$ cat src/rtl/led_glow_if.sv
// Configuration handshake bundle for led_glow_sched.
// The master offers a sweep; the slave accepts it when idle.
interface led_glow_if;
  logic       cfg_valid;
  logic       cfg_ready;
  logic [1:0] cfg_mode;
  logic [5:0] cfg_start;
  logic [5:0] cfg_end;

  modport master (
    output cfg_valid,
    output cfg_mode,
    output cfg_start,
    output cfg_end,
    input  cfg_ready
  );

  modport slave (
    input  cfg_valid,
    input  cfg_mode,
    input  cfg_start,
    input  cfg_end,
    output cfg_ready
  );
endinterface

$ cat src/rtl/led_glow_sched.sv
// Glow sequencer: ramps one LED at a time up and down with a
// 16-level first-order PWM, stepping across a channel range.
module led_glow_sched #(
  parameter int NOUT     = 55,
  parameter int STEP_DIV = 20
) (
  input  logic            clk,
  input  logic            rst_n,
  led_glow_if.slave       cfg,
  input  logic            abort,
  output logic [NOUT:0]   out,
  output logic            busy,
  output logic [5:0]      active_idx,
  output logic            sweep_done,
  output logic            cfg_err
);

  typedef enum logic [1:0] {
    IDLE,
    RAMP_UP,
    RAMP_DOWN,
    ADVANCE
  } state_t;

  localparam int         NW   = NOUT + 1;
  localparam logic [5:0] NMAX = 6'(NOUT);

  state_t                state;
  logic [1:0]            mode_q;
  logic [5:0]            start_q;
  logic [5:0]            end_q;
  logic                  dir_q;
  logic [3:0]            level;
  logic [STEP_DIV-1:0]   presc;
  logic [4:0]            acc;

  logic                  tick;
  logic                  cfg_bad;
  logic [5:0]            idx_step;
  logic [4:0]            acc_nxt;
  logic [NOUT:0]         pwm_vec;

  assign tick     = &presc;
  assign cfg_bad  = (cfg.cfg_start > NMAX) ||
                    (cfg.cfg_end > NMAX);
  // dir_q=1 walks downward through the channel range
  assign idx_step = dir_q ? active_idx - 6'd1
                          : active_idx + 6'd1;
  assign acc_nxt  = {1'b0, acc[3:0]} + {1'b0, level};
  assign pwm_vec  = NW'(acc[4]) << active_idx;

  assign busy          = (state != IDLE);
  assign cfg.cfg_ready = (state == IDLE);

  always_ff @(posedge clk or negedge rst_n) begin
    if (!rst_n) begin
      state      <= IDLE;
      mode_q     <= 2'd0;
      start_q    <= 6'd0;
      end_q      <= 6'd0;
      dir_q      <= 1'b0;
      level      <= 4'd0;
      presc      <= '0;
      acc        <= 5'd0;
      out        <= '0;
      active_idx <= 6'd0;
      sweep_done <= 1'b0;
      cfg_err    <= 1'b0;
    end else begin
      sweep_done <= 1'b0;
      cfg_err    <= 1'b0;
      out        <= '0;
      if (state != IDLE && abort) begin
        state <= IDLE;
        level <= 4'd0;
        presc <= '0;
        acc   <= 5'd0;
      end else begin
        unique case (state)
          IDLE: begin
            presc <= '0;
            acc   <= 5'd0;
            if (cfg.cfg_valid) begin
              if (cfg_bad) begin
                cfg_err <= 1'b1;
              end else if (cfg.cfg_mode != 2'd0) begin
                mode_q     <= cfg.cfg_mode;
                start_q    <= cfg.cfg_start;
                end_q      <= cfg.cfg_end;
                dir_q      <= cfg.cfg_start > cfg.cfg_end;
                active_idx <= cfg.cfg_start;
                level      <= 4'd0;
                state      <= RAMP_UP;
              end
            end
          end
          RAMP_UP: begin
            presc <= presc + STEP_DIV'(1);
            acc   <= acc_nxt;
            out   <= pwm_vec;
            if (tick) begin
              if (level == 4'hF) state <= RAMP_DOWN;
              else               level <= level + 4'd1;
            end
          end
          RAMP_DOWN: begin
            presc <= presc + STEP_DIV'(1);
            acc   <= acc_nxt;
            if (tick && level == 4'd0) begin
              state <= ADVANCE;
            end else begin
              out <= pwm_vec;
              if (tick) level <= level - 4'd1;
            end
          end
          ADVANCE: begin
            presc <= '0;
            acc   <= 5'd0;
            level <= 4'd0;
            state <= RAMP_UP;
            if (active_idx != end_q) begin
              active_idx <= idx_step;
            end else begin
              sweep_done <= 1'b1;
              case (mode_q)
                2'd1: state <= IDLE;
                2'd2: active_idx <= start_q;
                default: begin
                  start_q <= end_q;
                  end_q   <= start_q;
                  dir_q   <= ~dir_q;
                  // step along the reversed direction
                  if (start_q != end_q)
                    active_idx <= dir_q ? active_idx + 6'd1
                                        : active_idx - 6'd1;
                end
              endcase
            end
          end
        endcase
      end
    end
  end

endmodule

$ cat src/flat_wrapper.sv
// flat-port wrapper written by rule: the top's interface ports become plain ports
module led_glow_sched_flat 
#(
  parameter int NOUT     = 55,
  parameter int STEP_DIV = 20
)
  (clk, rst_n, abort, out, busy, active_idx, sweep_done, cfg_err, cfg_cfg_valid, cfg_cfg_mode, cfg_cfg_start, cfg_cfg_end, cfg_cfg_ready);
  led_glow_if cfg_i ();
  input  logic clk;
  input  logic rst_n;
  input  logic abort;
  output logic [NOUT:0] out;
  output logic busy;
  output logic [5:0] active_idx;
  output logic sweep_done;
  output logic cfg_err;
  input wire logic [$bits(cfg_i.cfg_valid)-1:0] cfg_cfg_valid;
  input wire logic [$bits(cfg_i.cfg_mode)-1:0] cfg_cfg_mode;
  input wire logic [$bits(cfg_i.cfg_start)-1:0] cfg_cfg_start;
  input wire logic [$bits(cfg_i.cfg_end)-1:0] cfg_cfg_end;
  output wire logic [$bits(cfg_i.cfg_ready)-1:0] cfg_cfg_ready;
  assign cfg_i.cfg_valid = cfg_cfg_valid;
  assign cfg_i.cfg_mode = cfg_cfg_mode;
  assign cfg_i.cfg_start = cfg_cfg_start;
  assign cfg_i.cfg_end = cfg_cfg_end;
  assign cfg_cfg_ready = cfg_i.cfg_ready;
  led_glow_sched #(.NOUT(NOUT), .STEP_DIV(STEP_DIV)) u_core (.clk(clk), .rst_n(rst_n), .cfg(cfg_i), .abort(abort), .out(out), .busy(busy), .active_idx(active_idx), .sweep_done(sweep_done), .cfg_err(cfg_err));
endmodule
$ cat config.mk
export PLATFORM = ihp-sg13g2
export DESIGN_NAME = led_glow_sched_flat
export DESIGN_NICKNAME = d
export VERILOG_FILES = /design/src/rtl/led_glow_if.sv /design/src/rtl/led_glow_sched.sv /design/src/flat_wrapper.sv
export SDC_FILE = /design/constraint.sdc
export NUM_CORES = 1
export LEC_CHECK = 0
export ABC_AREA = 1
export BUFFER_PORTS_ARGS = -buffer_cell sg13g2_buf_2
export CAP_MARGIN = 0
export CORE_MARGIN = 20
export CORE_UTILIZATION = 57
export CTS_CLUSTER_DIAMETER = 150
export DETAILED_ROUTE_END_ITERATION = 8
export PLACE_DENSITY = 0.79
export SLEW_MARGIN = 30
export SYNTH_ARGS = -nofsm -noshare
export SYNTH_HDL_FRONTEND = slang
export SYNTH_SLANG_ARGS = --single-unit
$ cat constraint.sdc
create_clock -name clk -period 2.16 [get_ports clk]
set_clock_uncertainty 0.1 [all_clocks]
set_input_delay 0.108 -clock clk [delete_from_list [all_inputs] [get_ports clk]]
set_output_delay 0.108 -clock clk [all_outputs]
set_load 0.03 [all_outputs]
$ cat ihp-sg13g2_excerpts/config.mk
# Some lines of ihp-sg13g2/config.mk
# A value set with ?= is a default, which the design's own settings replace.
export DONT_USE_CELLS += \
sg13g2_lgcp_1 \
sg13g2_sighold \
sg13g2_slgcp_1 \
sg13g2_dfrbp_2
export IO_PLACER_V ?= Metal2
export IO_PLACER_H ?= Metal3
export MIN_ROUTING_LAYER    ?= Metal2
export MAX_ROUTING_LAYER    ?= Metal5
$ cat ihp-sg13g2_excerpts/tech.lef
# Some lines of ihp-sg13g2/lef/sg13g2_tech.lef
LAYER Metal1
  TYPE ROUTING ;
  DIRECTION HORIZONTAL ;
  PITCH 0.42 ;
  WIDTH 0.16 ;
END Metal1
LAYER Metal2
  TYPE ROUTING ;
  DIRECTION VERTICAL ;
  PITCH 0.48 ;
  WIDTH 0.20 ;
END Metal2
LAYER Metal3
  TYPE ROUTING ;
  DIRECTION HORIZONTAL ;
  PITCH 0.42 ;
  WIDTH 0.20 ;
END Metal3
LAYER Metal4
  TYPE ROUTING ;
  DIRECTION VERTICAL ;
  PITCH 0.48 ;
  WIDTH 0.20 ;
END Metal4
LAYER Metal5
  TYPE ROUTING ;
  DIRECTION HORIZONTAL ;
  PITCH 0.42 ;
  WIDTH 0.20 ;
END Metal5
# Some lines of ihp-sg13g2/lef/sg13g2_stdcell.lef
SITE CoreSite
  CLASS CORE ;
  SIZE 0.48 BY 3.78 ;
END CoreSite
$ cat ihp-sg13g2_excerpts/setRC.tcl
# Some lines of ihp-sg13g2/setRC.tcl
# Resistance in kohm and capacitance in pF, per um of wire. Final timing uses extracted values instead.
set_layer_rc -layer Metal2 -resistance 2.53519E-03 -capacitance 1.69121E-04
set_layer_rc -layer Metal3 -resistance 1.54329E-03 -capacitance 1.82832E-04
set_layer_rc -layer Metal4 -resistance 6.31424E-04 -capacitance 1.66454E-04
set_layer_rc -layer Metal5 -resistance 6.84051E-04 -capacitance 8.57431E-05
set_wire_rc -signal -resistance 2.07259E-03 -capacitance 1.73072E-04
set_wire_rc -clock -resistance 2.48603E-03 -capacitance 1.44812E-04
$ cat ihp-sg13g2_excerpts/cells.lib
/* An excerpt, not the whole library; the values are those that the flow read. Cells: for some kinds
   of gate, the type with the most instances after synthesis of the first run. Some cells of the
   worst setup path after synthesis of the first run are included. Some of that path's arcs have
   their delay table, with only the index points near the path's slews and loads. Everything else is
   left out. */
/* ihp-sg13g2/lib/sg13g2_stdcell_typ_1p20V_25C.lib */
library (sg13g2_stdcell_typ_1p20V_25C) {
  delay_model : table_lookup;
  capacitive_load_unit (1,pf);
  leakage_power_unit : "1pW";
  time_unit : "1ns";
  voltage_unit : "1V";
  nom_temperature : 25;
  nom_voltage : 1.2;
  operating_conditions (sg13g2_stdcell_typ_1p20V_25C) {
    process : 1;
    temperature : 25;
    voltage : 1.2;
  }
  lu_table_template (TIMING_DELAY_7x7ds1) {
    variable_1 : input_net_transition;
    variable_2 : total_output_net_capacitance;
  }
  cell (sg13g2_buf_8) {
    area : 23.5872;
    pin (X) {
      direction : "output";
      function : "A";
      max_capacitance : 2.4;
      timing () {
        related_pin : "A";
        timing_sense : positive_unate;
        timing_type : combinational;
        cell_rise (TIMING_DELAY_7x7ds1) {
          index_1 ("0.0186, 0.0966");
          index_2 ("0.001, 0.1872");
          values ( \
            "0.0558704, 0.128711", \
            "0.0936785, 0.167695" \
          );
        }
      }
    }
    pin (A) {
      direction : "input";
      capacitance : 0.00856578;
    }
  }
  cell (sg13g2_dfrbpq_1) {
    area : 48.9888;
    cell_leakage_power : 510.516;
    pin (Q) {
      direction : "output";
      function : "IQ";
      max_capacitance : 0.3;
      timing () {
        related_pin : "CLK";
        timing_sense : non_unate;
        timing_type : rising_edge;
        cell_rise (TIMING_DELAY_7x7ds1) {
          index_1 ("0.0186, 0.0966");
          index_2 ("0.001, 0.0234");
          values ( \
            "0.156312, 0.221556", \
            "0.193883, 0.259702" \
          );
        }
      }
    }
    pin (CLK) {
      direction : "input";
      capacitance : 0.00276968;
    }
    pin (D) {
      direction : "input";
      capacitance : 0.00141962;
    }
    pin (RESET_B) {
      direction : "input";
      capacitance : 0.00508666;
    }
    ff (IQ,IQN) {
      clear : "RESET_B'";
      clocked_on : "CLK";
      next_state : "D";
    }
  }
  cell (sg13g2_inv_1) {
    area : 5.4432;
    cell_leakage_power : 63.0032;
    pin (Y) {
      direction : "output";
      function : "!(A)";
      max_capacitance : 0.3;
    }
    pin (A) {
      direction : "input";
      capacitance : 0.00286745;
    }
  }
  cell (sg13g2_nand2_1) {
    area : 7.2576;
    cell_leakage_power : 81.2456;
    pin (Y) {
      direction : "output";
      function : "!(A*B)";
      max_capacitance : 0.3;
    }
    pin (A) {
      direction : "input";
      capacitance : 0.00288593;
    }
    pin (B) {
      direction : "input";
      capacitance : 0.00297812;
    }
  }
  cell (sg13g2_nand2_2) {
    area : 10.8864;
    pin (Y) {
      direction : "output";
      function : "!(A*B)";
      max_capacitance : 0.6;
      timing () {
        related_pin : "A";
        timing_sense : negative_unate;
        timing_type : combinational;
        cell_rise (TIMING_DELAY_7x7ds1) {
          index_1 ("0.0966, 0.174");
          index_2 ("0.001, 0.0468");
          values ( \
            "0.0389719, 0.129352", \
            "0.0479238, 0.162963" \
          );
        }
      }
    }
    pin (A) {
      direction : "input";
      capacitance : 0.00559162;
    }
    pin (B) {
      direction : "input";
      capacitance : 0.00571313;
    }
  }
  cell (sg13g2_nor2_1) {
    area : 7.2576;
    cell_leakage_power : 82.9235;
    pin (Y) {
      direction : "output";
      function : "!(A+B)";
      max_capacitance : 0.3;
    }
    pin (A) {
      direction : "input";
      capacitance : 0.00304068;
    }
    pin (B) {
      direction : "input";
      capacitance : 0.00291906;
    }
  }
  cell (sg13g2_nor2b_2) {
    area : 12.7008;
    pin (Y) {
      direction : "output";
      function : "!(A+!B_N)";
      max_capacitance : 0.6;
      timing () {
        related_pin : "A";
        timing_sense : negative_unate;
        timing_type : combinational;
        cell_fall (TIMING_DELAY_7x7ds1) {
          index_1 ("0.0186, 0.0966, 0.174");
          index_2 ("0.001, 0.0468");
          values ( \
            "0.0200522, 0.0762119", \
            "0.0392955, 0.122412", \
            "0.0494213, 0.157155" \
          );
        }
      }
    }
    pin (A) {
      direction : "input";
      capacitance : 0.00567165;
    }
    pin (B_N) {
      direction : "input";
      capacitance : 0.00268047;
    }
  }
}
---- The excerpt's cells in the synthesized netlist of the first run ----
cells by type
  cell                           count  area of all instances (um2)
  dfrbpq_1                       110    5388.8
  nor2_1                         92     667.7
  nand2_1                        83     602.4
  inv_1                          70     381.0
  nor2b_2                        12     152.4
  buf_8                          4      94.3
  nand2_2                        4      43.5
  types not in the excerpt (20)  243    2474.4
  all cells                      618    9804.6

---- Worst setup path after synthesis of the first run, arc by arc ----
OpenSTA, ideal clock, no wires.
launch
  path type ............................... register to register
  clock arrival at the launching flip-flop .. 0.0000 ns
arc by arc
  cell      arc       transitions   input slew (ns)  load capacitance (pF)  arc delay (ns)
  dfrbpq_1  CLK to Q  rise to rise  0.0000           0.0117                 0.1785
  nand2_2   A to Y    rise to fall  0.0583           0.0111                 0.0628
  nor3_2    C to Y    fall to rise  0.0514           0.0118                 0.1055
  nand4_1   A to Y    rise to fall  0.1132           0.0111                 0.1723
  nor3_2    C to Y    fall to rise  0.1647           0.0118                 0.1360
  nand4_1   A to Y    rise to fall  0.1287           0.0111                 0.1773
  nor3_2    C to Y    fall to rise  0.1670           0.0148                 0.1510
  nand4_1   A to Y    rise to fall  0.1455           0.0082                 0.1579
  nor3_2    C to Y    fall to rise  0.1416           0.0118                 0.1305
  nand3_1   A to Y    rise to fall  0.1256           0.0083                 0.1262
  nand2_2   A to Y    fall to rise  0.1073           0.0057                 0.0498
  nand2_2   A to Y    rise to fall  0.0390           0.0085                 0.0507
  nand3_1   A to Y    fall to rise  0.0431           0.0087                 0.0571
  buf_8     A to X    rise to rise  0.0566           0.0467                 0.0923
  buf_16    A to X    rise to rise  0.0379           0.0583                 0.0767
  nor2b_2   A to Y    rise to fall  0.0292           0.0014                 0.0232
at the end point
  arrival time ............................ 1.7478 ns
  data required time ...................... 1.9418 ns
  path slack .............................. 0.1940 ns

==> run_results.csv, run 1 <==
group,metric,value,unit
synth,netlist.top_cell.by_area,"dfrbpq_1",
final_layout,layout.cells.non_filler,779,
timing,maxSlewViolCount,0,
synth,synth_cell_types,27,
place,gp_congestion,0.524,
synth,ys.warnings.count,1,
grt,track_usage,8.51,%
power_and_ir_drop,peakVddDrop,6.48,mV
synth,synth_compound_area_share,7.86,%
synth,ys_seq_area_share,55.0,%
cts,clockBufferDepth,2,
setup_path,startpoint_type,"flip-flop",
timing,timing.fmax,0.484,GHz
grt,antenna_found_initial,0,
synth,synthTopCellsByArea,"dfrbpq_1, nor2_1, nand2_1",
setup_path,worstSetupEndpointType,"flip-flop",
place,dpl-instance-area,10600,um2
final_layout,num-nets-final,797,
timing,fin_crit_sh,95.7,%
grt,overflow,0,
floorplanning,tap_cells,0,
synth,synth_comb_area_leader,"simple AND/OR/NAND/NOR gates",
timing,maxSlewHeadroom,87.4,%
final_layout,n_antenna_cell,0,
setup_path,critical_path_class,"flip-flop to flip-flop",
flow_run,maxCapViolCount,0,
floorplanning,die_h,171,um
place,pre_cts_ws,69.6,ps
cts,h-tree-depth,4,
detailed_routing,metal4_length,560,um
synth,synth_top_flop_cell,"dfrbpq_1",
detailed_routing,routed_wl,18.3,mm
grt,metal3_usage,13.2,%
floorplanning,fp.dieW,171,um
detailed_routing,drtIter0Drc,207,
setup_path,crit_chain,"nand2_2, nor3_2, nand4_1, nor3_2, nand4_1, nor3_2, buf_2, nand3_1, nor3_2, nand3_1, buf_1, nand2_1, nand3_1, nor2b_1, nand2_1, nand2_1",
setup_path,critPathMaxStageDelay,200,ps
timing,finalCriticalPeriod,2070,ps
floorplanning,core-area,16300,um2
detailed_routing,wl_metal2,9.50,mm
power_and_ir_drop,p_per_area,524,nW/um2
place,placed_cells,726,
detailed_routing,drt_pass1_iterations,4,
synth,netlist_top_cells_count,"dfrbpq_1, nor2_1, nand2_1",
final_layout,design_area,11500,um2
final_layout,final_util,70.9,%
synth,synth_seq_cells,110,
power_and_ir_drop,power.leakage,366,nW
outcome,violations,"fanout limit",
setup_path,cp_common_cell,"nor3_2",
floorplanning,ioPinCount,84,
synth,synth_fp_nets,636,
setup_path,critical_path.top_delay_family,"simple AND/OR/NAND/NOR gates",
setup_path,cp_max_fo,3,
timing,drv_fanout,1,
floorplanning,num_rows,33,
setup_path,worstPathArrival,2180,ps
grt,metal4_usage,0.157,%
timing,layout_setup_ws,93.6,ps
synth,synth-simple-area-share,26.4,%
setup_path,critical_path_buf_inv_count,2,
synth,postSynthAreaPerCell,15.9,um2
detailed_routing,ant_nets,0,
cts,clkSlewWorstSetupHoldPaths,40,ps
synth,synthCells,618,
place,portBuffers,83,
floorplanning,die_area,29300,um2
synth,yosysMostFrequentCell,"dfrbpq_1",
setup_path,cp.required,2280,ps
detailed_routing,vias,4570,
timing,setup_violations,0,
timing,fin_tns_setup,0,ps
hold_path,worstHoldPathCells,6,
timing,rsz0062_at_grt,"true",
cts,cts_buffers,17,
timing,final-hold-violation-count,0,
grt,gr-usage-metal2,21.7,%
detailed_routing,wl_metal3,8.25,mm
outcome,status,"finished with violations",
final_layout,areaGrowthSynthToFinish,17.7,%
timing,tightest_slew,316,ps
floorplanning,start_util,60.2,%
detailed_routing,drc_errors,0,
synth,synth.top_cell.area_share,55.0,%
grt,grt_max_degree,17,
final_layout,drive_above_1_share,18.9,%
grt,grt_pass1_wl,28.8,mm
cts,cts.sinks,110,
cts,clk_latency,340,ps
cts,cts_tree,"built",
detailed_routing,vias_per_cell,5.87,
setup_path,crit_path_top_delay_cell,"dfrbpq_2",
place,dp_hpwl,13.8,mm
grt,grt_busiest_layer,"Metal2",
synth,synth_mux_area_share,0,%
grt,grt_pass1_vias,4633,
synth,synthXorXnorAreaFrac,3.26,%
setup_path,worst-path-stages,16,
hold_path,hold_path_class,"input port to flip-flop",
cts,root_buffer,"buf_4",
detailed_routing,avgRoutedWirePerCell,23.5,um
synth,syn_area,9810,um2
setup_path,reg2regPathDepth,16,
logic make-up (layout without fill, tap and decap cells):
kind of cell,count (synthesis),in the layout
xor+xnor,22,22
compound gates,79,79
flops,110,110
simple gates,309,309
buf+inv,98,259
timing repair:
item / CTS / global route
setup buffers: 0 / 14
endpoints found under the hold margin: 24 / 0
hold buffers: 20 / 0
resized for setup: 0 / 24
setup endpoints to repair: 0 / 60
per-stage QoR:
| step | power [W] | hold WS, ps |
|---|---|---|
| 3_3_place_gp | 0.00481 | 168 |
| 6_report | 0.00605 | 102 |
| 2_1_floorplan | 0.00457 | 105 |
| 3_5_place_dp | 0.00487 | 174 |
| 4_1_cts | 0.00595 | 23.6 |
| 5_1_grt | 0.00635 | 114 |
final timing paths:
check | slack, ps | endpoint | startpoint
max | 90 | u_core.state[0]$_DFFE_PN0P_ | u_core.presc[0]$_DFF_PN0_
min | 100 | u_core.state[1]$_DFFE_PN0P_ | cfg_cfg_valid
max reg2reg | 90 | u_core.state[0]$_DFFE_PN0P_ | u_core.presc[0]$_DFF_PN0_
min reg2reg | 170 | u_core.presc[0]$_DFF_PN0_ | u_core.presc[0]$_DFF_PN0_
max in group asynchronous | 970 | u_core.out[47]$_DFF_PN0_ | rst_n
min in group asynchronous | 260 | u_core.sweep_done$_DFF_PN0_ | rst_n
per-layer routing:
layer   part of all wire, %  up-vias
Metal3                   45       96
Metal4                  3.1        0
Metal1                    -     2378
Metal5                    0        -
Metal2                   52     2096
power by group:
group,switching [W],internal (W),total [W]
Clock,0.000479,0.000562,0.00104
Combinational,0.00107,0.000643,0.00171
Sequential,0.000187,0.00311,0.00330
Total,0.00173,0.00432,0.00605
tightest hold or removal path, delay by kind of cell:
kind / cells / cell delay [ps]
buf+inv: 3 / 180
simple gates: 1 / 70
compound gates: 2 / 150
cell usage in the layout (no fill, tap or decap), types with 2 or more instances in the layout:
cell type and count:
nor2_1 91, a22oi_1 12, xnor2_1 16, nor2b_1 38, nor3_1 31, dfrbpq_2 3
nor3_2 5, o21ai_1 39, a21oi_1 21, nor2b_2 14, buf_4 2, xor2_1 6
and3_1 2, nand2_2 10, nand3_1 31, a221oi_1 2, buf_2 89, inv_1 71
a21oi_2 2, dlygate4sd3_1 20, buf_8 20, nand4_1 6, buf_1 56, dfrbpq_1 107
nand2_1 77, a21o_1 3
final cells by class:
| cell class | instances | area, um2 |
|---|---|---|
| timing repair buffer | 170 | 1650 |
| multi-input combinational | 410 | 3720 |
| inverter | 70 | 383 |
| fill | 764 | 4740 |
| clock inverter | 2 | 10.9 |
| sequential | 110 | 5390 |
| clock buffer | 17 | 392 |
registers in the layout, summed over array words and instances, names as in the netlist:
| register | cells |
|---|---|
| u_core.acc | 5 |
| u_core.state | 2 |
| u_core.mode_q | 2 |
| u_core.level | 4 |
| u_core.end_q | 6 |
| u_core.start_q | 6 |
| u_core.presc | 20 |
| u_core.active_idx | 6 |
| u_core.cfg_err | 1 |
| u_core.dir_q | 1 |
| u_core.out | 56 |
| u_core.sweep_done | 1 |
(Power assumes the default switching activity.)
==> inputs of run 2 (changes only) <==
Settings changed: ABC_AREA 1 to unset.
Clock period 2.16 ns to 2.2 ns, I/O delays scaled along.
==> run 2 against run 1 <==
The run still ends with fanout limit unresolved. Power is 25% lower. Via count is 5.9% lower. Largest power group unchanged. Worst hold slack better by 120 ps. Sequential power is 12% lower.
==> run_results.csv, run 2 <==
group,metric,value,unit
outcome,status,"finished with violations",
outcome,violations,"fanout limit",
timing,timing.fmax,0.541,GHz
synth,netlist_top_cells_count,"dfrbpq_1, nor2_1, nand2_1",
final_layout,largest_register_ffs,56,
synth,synth_cell_types,35,
synth,synth_top_flop_cell,"dfrbpq_1",
flow_run,maxCapViolCount,0,
setup_path,critical_path_class,"flip-flop to flip-flop",
grt,overflow,0,
synth,synthTopCellsByArea,"dfrbpq_1, nor2_1, xnor2_1",
cts,clockBufferDepth,2,
detailed_routing,vias_per_cell,6.18,
power_and_ir_drop,p_per_area,402,nW/um2
setup_path,cp.required,2320,ps
setup_path,cp_max_fo,8,
detailed_routing,vias,4300,
setup_path,crit_path_top_delay_cell,"nand4_1",
cts,root_buffer,"buf_4",
floorplanning,ioPinCount,84,
power_and_ir_drop,total_power,0.00452,W
final_layout,layout_commonest_cell,"dfrbpq_1",
detailed_routing,ant_nets,0,
timing,fin_tns_setup,0,ps
cts,cts.sinks,110,
place,dp_hpwl,13.6,mm
setup_path,worstPathArrival,1970,ps
synth,postSynthAreaPerCell,17.7,um2
floorplanning,fp.dieW,172,um
power_and_ir_drop,peakVddDrop,3.44,mV
setup_path,worstSetupEndpointType,"flip-flop",
synth,synth_seq_cells,110,
cts,cts_tree,"built",
place,gp_congestion,0.521,
synth,ys_seq_area_share,53.9,%
final_layout,top_register,"u_core.out",
synth,synth.top_cell.area_share,53.9,%
synth,netlist.top_cell.by_area,"dfrbpq_1",
final_layout,reg.largest.list,"u_core.out: 56 flops, u_core.presc: 20 flops",
setup_path,cp_common_cell,"nand4_1",
grt,grt_max_degree,17,
setup_path,critPathMaxStageDelay,250,ps
setup_path,critical_path_buf_inv_count,1,
timing,final-hold-violation-count,0,
floorplanning,die_area,29700,um2
detailed_routing,avgRoutedWirePerCell,25.4,um
grt,grt_pass1_wl,28.0,mm
detailed_routing,routed_wl,17.7,mm
grt,antenna_found_initial,0,
setup_path,startpoint_type,"flip-flop",
final_layout,layout.cells.non_filler,696,
synth,syn_area,9990,um2
cts,cts_buffers,17,
cts,clkSlewWorstSetupHoldPaths,40,ps
final_layout,drive_above_1_share,16.1,%
timing,rsz0062_at_grt,"false",
synth,synthCells,563,
detailed_routing,drc_errors,0,
floorplanning,die_h,172,um
synth,synth_fp_nets,581,
final_layout,nFillCells,802,
floorplanning,start_util,58.9,%
synth,yosysMostFrequentCell,"dfrbpq_1",
power_and_ir_drop,power.leakage,426,nW
cts,clk_latency,340,ps
grt,track_usage,8.25,%
timing,maxSlewHeadroom,79.6,%
timing,setup_violations,0,
timing,fin_crit_sh,84.0,%
detailed_routing,drt_pass1_iterations,5,
timing,finalCriticalPeriod,1850,ps
timing,drv_fanout,1,
detailed_routing,drtIter0Drc,238,
cts,cts_resized,0,
setup_path,crit_chain,"and4_1, nand4_1, nor4_2, a21oi_2, or2_1, nand4_1, buf_1, nor2_1",
cts,post-cts-setup-buffers,0,
floorplanning,tap_cells,0,
setup_path,critical_path.top_delay_family,"simple AND/OR/NAND/NOR gates",
timing,tightest_slew,512,ps
synth,ys.warnings.count,1,
floorplanning,num_rows,34,
grt,grt_pass1_vias,4265,
final_layout,n_antenna_cell,0,
timing,maxSlewViolCount,0,
place,portBuffers,83,
floorplanning,core-area,17000,um2
final_layout,areaGrowthSynthToFinish,12.4,%
cts,h-tree-depth,4,
final_layout,layout_common_cells,"dfrbpq_1, nor2_1, buf_2",
hold_path,hold_path_class,"flip-flop to flip-flop",
place,placed_cells,658,
final_layout,num-nets-final,714,
## run 2: cell count changes after synthesis, sizes merged, moves of 12 or more
cell / before / now
inv: 70 / 16
nand2: 87 / 45
nor2b: 52 / 12
nor3: 36 / 8
nor2: 92 / 109
and2: 1 / 14
buf: 28 / 41
mux2: 0 / 12
xnor2: 16 / 28
## run 2: what timing repair did
item / in CTS / in global routing
hold buffers: 19 / 0
setup endpoints to repair: 0 / 0
endpoints found under the hold margin: 26 / 0
## run 2: final timing paths
kind                                           start                   endpoint  slack, ps  cells after the start
max                        u_core.presc[2]$_DFF_PN0_   u_core.out[30]$_DFF_PN0_        350                      8
min                        u_core.presc[0]$_DFF_PN0_  u_core.presc[0]$_DFF_PN0_        220                      1
max reg2reg                u_core.presc[2]$_DFF_PN0_   u_core.out[30]$_DFF_PN0_        350                      8
min reg2reg                u_core.presc[0]$_DFF_PN0_  u_core.presc[0]$_DFF_PN0_        220                      1
max in group asynchronous                      rst_n  u_core.presc[1]$_DFF_PN0_       1070                      5
min in group asynchronous                      rst_n   u_core.out[24]$_DFF_PN0_        270                      2
## run 2: report_power, final
group          internal [W]  switching, W  total [W]
Combinational      0.000254      0.000339   0.000593
Sequential          0.00283     0.0000850    0.00291
Clock              0.000552      0.000460    0.00101
## run 2: layer usage
layer | global-route usage, % | wire length, um | share of wire, % | vias to the layer above
Metal3 | 12.8 | 7930 | 45 | 110
Metal5 | 0 | 0 | 0 | -
Metal4 | 0 | 537 | 3.0 | 0
Metal1 | - | - | - | 2229
Metal2 | 21.2 | 9210 | 52 | 1961
## run 2: kinds of logic (layout without fill, tap and decap cells)
family	Yosys count	count (layout)	share of synthesized area, %
buffers and inverters	57	190	6.99
xor gates and xnor gates	45	45	6.54
AOI/OAI and AO/OA	74	74	7.35
and+or+nand+nor	264	264	22.6
DFF	110	110	53.9
muxes	13	13	2.56
## run 2: worst register-to-register path: cells and delay by family, from the launching register on
family | cells | stage delay (ps)
AND/OR/NAND/NOR | 6 | 1130
buffers and inverters | 1 | 200
flip-flops | 1 | 210
AO/OA/AOI/OAI | 1 | 100
## run 2: metrics by stage
| step | hold slack [ps] | worst slack, ps | utilization [%] | instance area [um2] |
|---|---|---|---|---|
| after floorplan | 97.6 | 558 | - | 9990 |
| after global placement | 179 | 410 | 62.0 | 10500 |
| after detailed placement | 201 | 361 | 62.0 | 10500 |
| after CTS | 219 | 332 | 66.2 | 11200 |
| after global routing | 224 | 173 | 66.2 | 11200 |
| final | 221 | 353 | 66.2 | 11200 |
## run 2: area by class of cell
type | count | area (um2) | area share (%)
clock inverters | 2 | 10.9 | 0.0969
flip-flops and latches | 110 | 5390 | 48.0
inverters | 16 | 87.1 | 0.775
repair buffers | 155 | 1450 | 12.9
multi-input cells | 396 | 3900 | 34.8
clock buffers | 17 | 392 | 3.49
==> inputs of run 3 (changes only) <==
Clock period 2.2 ns to 1.7 ns, I/O delays scaled along.
==> run 3 against run 2 <==
The flow still finishes with violations (fanout limit). Power is 30% higher. Non-clock buffer count up 19. Combinational power grew 38%. Fmax increased by 17%. Critical endpoint is now u_core.out[5]$_DFF_PN0_.
==> run_results.csv, run 3 (same netlist as run 2, synthesis figures left out) <==
group,metric,value,unit
outcome,status,"finished with violations",
outcome,violations,"fanout limit",
power_and_ir_drop,p_clk_share,22.1,%
place,dp_hpwl,13.9,mm
floorplanning,num_rows,34,
cts,clkSlewWorstSetupHoldPaths,40,ps
timing,final-hold-violation-count,0,
detailed_routing,avgRoutedWirePerCell,25.7,um
grt,grt_pass1_vias,4313,
power_and_ir_drop,internal-power,0.00473,W
power_and_ir_drop,combPwrFrac,14.0,%
power_and_ir_drop,p_sw,0.00115,W
timing,drv_fanout,1,
detailed_routing,routed_wl,18.4,mm
floorplanning,die_h,172,um
detailed_routing,drt_pass1_iterations,4,
final_layout,layout_common_cells,"dfrbpq_1, nor2_1, buf_2",
final_layout,areaGrowthSynthToFinish,14.6,%
final_layout,reg.largest.list,"u_core.out: 56 flops, u_core.presc: 20 flops",
grt,track_usage,8.51,%
timing,finalCriticalPeriod,1580,ps
cts,h-tree-depth,4,
final_layout,top_register,"u_core.out",
setup_path,startpoint_type,"flip-flop",
place,dpl-instance-area,10700,um2
setup_path,cp.required,1810,ps
setup_path,crit_path_top_delay_cell,"dfrbpq_1",
grt,antenna_found_initial,0,
final_layout,design_area,11500,um2
detailed_routing,vias,4318,
grt,grt_max_degree,17,
cts,clk_latency,340,ps
cts,cts_buffers,17,
hold_path,hold_path_class,"input port to async pin",
grt,grt_pass1_wl,28.7,mm
final_layout,num-nets-final,733,
setup_path,cp_max_fo,7,
timing,fin_crit_sh,92.9,%
timing,timing.fmax,0.633,GHz
detailed_routing,vias_per_cell,6.04,
power_and_ir_drop,p_seq_share,64.0,%
grt,overflow,0,
detailed_routing,drtIter0Drc,305,
timing,tightest_slew,415,ps
power_and_ir_drop,peakVddDrop,6.04,mV
setup_path,critical_path_class,"flip-flop to flip-flop",
timing,rsz0062_at_grt,"false",
setup_path,worstPathArrival,1690,ps
floorplanning,tap_cells,0,
cts,clockBufferDepth,2,
power_and_ir_drop,power.leakage,418,nW
setup_path,reg2regPathDepth,9,
place,portBuffers,83,
cts,cts_tree,"built",
detailed_routing,drc_errors,0,
floorplanning,fp.dieW,172,um
floorplanning,ioPinCount,84,
setup_path,critPathMaxStageDelay,220,ps
final_layout,regArea,5390,um2
power_and_ir_drop,p_per_area,513,nW/um2
setup_path,ff2ff_setup_slack,120,ps
timing,maxSlewViolCount,0,
timing,maxSlewHeadroom,83.5,%
cts,cts.sinks,110,
floorplanning,start_util,58.9,%
setup_path,crit_chain,"and4_1, nand4_1, buf_2, nor4_2, a21oi_2, or2_1, nand3_1, buf_8, nor2_1",
power_and_ir_drop,p_sw_share,19.5,%
detailed_routing,metal4_length,717,um
final_layout,layout_commonest_cell,"dfrbpq_1",
detailed_routing,wl_metal3,7.95,mm
final_layout,n_antenna_cell,0,
floorplanning,die_area,29700,um2
final_layout,multi_input_area,3900,um2
floorplanning,core-area,17000,um2
setup_path,worstSetupEndpointType,"flip-flop",
final_layout,nFillCells,779,
setup_path,timing.rr.end,"u_core.out[5]$_DFF_PN0_",
cts,root_buffer,"buf_4",
detailed_routing,ant_nets,0,
flow_run,maxCapViolCount,0,
detailed_routing,wl_metal2,9.72,mm
setup_path,worstReg2RegStart,"u_core.presc[8]$_DFF_PN0_",
final_layout,largest_register_ffs,56,
timing,fin_tns_setup,0,ps
final_layout,drive_above_1_share,17.8,%
place,gp_congestion,0.521,
timing,setup_violations,0,
[run 3: cell count changes in the layout (fill, tap and decap cells not counted), sizes merged]
cell	before	now
buf	153	173
dlygate4sd3	19	18
[run 3: stage by stage]
step	worst slack [ps]	hold slack (ps)	instances	util (%)	total power [W]
2_1_floorplan	57.7	72.6	563	-	0.00436
3_3_place_gp	116	154	673	63.1	0.00455
3_5_place_dp	22.3	164	673	63.1	0.00458
4_1_cts	87.9	47.6	712	67.3	0.00589
5_1_grt	0.0183	42.8	715	67.5	0.00608
6_report	121	23.5	715	67.5	0.00587
[run 3: area by class of cell]
cell class	count	share of cell area (%)
sequential	110	47.1
multi-input combinational	396	34.1
timing repair buffer	174	14.5
clock buffer	17	3.42
inverter	16	0.761
clock inverter	2	0.0951
[run 3: worst max-delay path by stage]
stage | endpoint | slack [ps] | depth (start not counted) | start
after floorplan | u_core.out[22]$_DFF_PN0_ | 60 | 12 | u_core.presc[1]$_DFF_PN0_
after global routing | u_core.out[28]$_DFF_PN0_ | 0.02 | 9 | u_core.presc[8]$_DFF_PN0_
after CTS | u_core.out[43]$_DFF_PN0_ | 90 | 9 | u_core.presc[0]$_DFF_PN0_
after global placement | u_core.out[25]$_DFF_PN0_ | 120 | 8 | u_core.presc[8]$_DFF_PN0_
final | u_core.out[5]$_DFF_PN0_ | 120 | 9 | u_core.presc[8]$_DFF_PN0_
after detailed placement | u_core.out[43]$_DFF_PN0_ | 20 | 8 | u_core.presc[8]$_DFF_PN0_
[run 3: power groups by stage]
stage / Combinational (W) / Sequential, W / Clock, W
floorplan: 0.000574 / 0.00379 / 0
global placement: 0.000754 / 0.00379 / 0
detailed placement: 0.000779 / 0.00380 / 0
CTS: 0.000814 / 0.00376 / 0.00132
global route: 0.000900 / 0.00377 / 0.00141
finish: 0.000820 / 0.00376 / 0.00130
[run 3: repair_timing]
action | 4_1_cts | 5_1_grt
setup buffers | 2 | 3
hold endpoints to repair | 26 | 0
endpoints found under the setup margin | 8 | 36
resized for setup | 0 | 4
pin swaps | 1 | 4
hold buffers | 18 | 0
[run 3: worst max-delay path, delay by kind of cell (launching register included)]
kind,cells,cell delay (ps)
AO/OA/AOI/OAI,1,90
buffers and inverters,2,230
flip-flops,1,220
AND/OR/NAND/NOR,6,820
[run 3: per-layer routing]
layer | share of wire (%) | GRT usage [%] | vias up
Metal2 | 53 | 22.4 | 1941
Metal4 | 3.9 | 0.155 | 0
Metal5 | 0 | 0 | -
Metal1 | - | - | 2262
Metal3 | 43 | 12.7 | 115
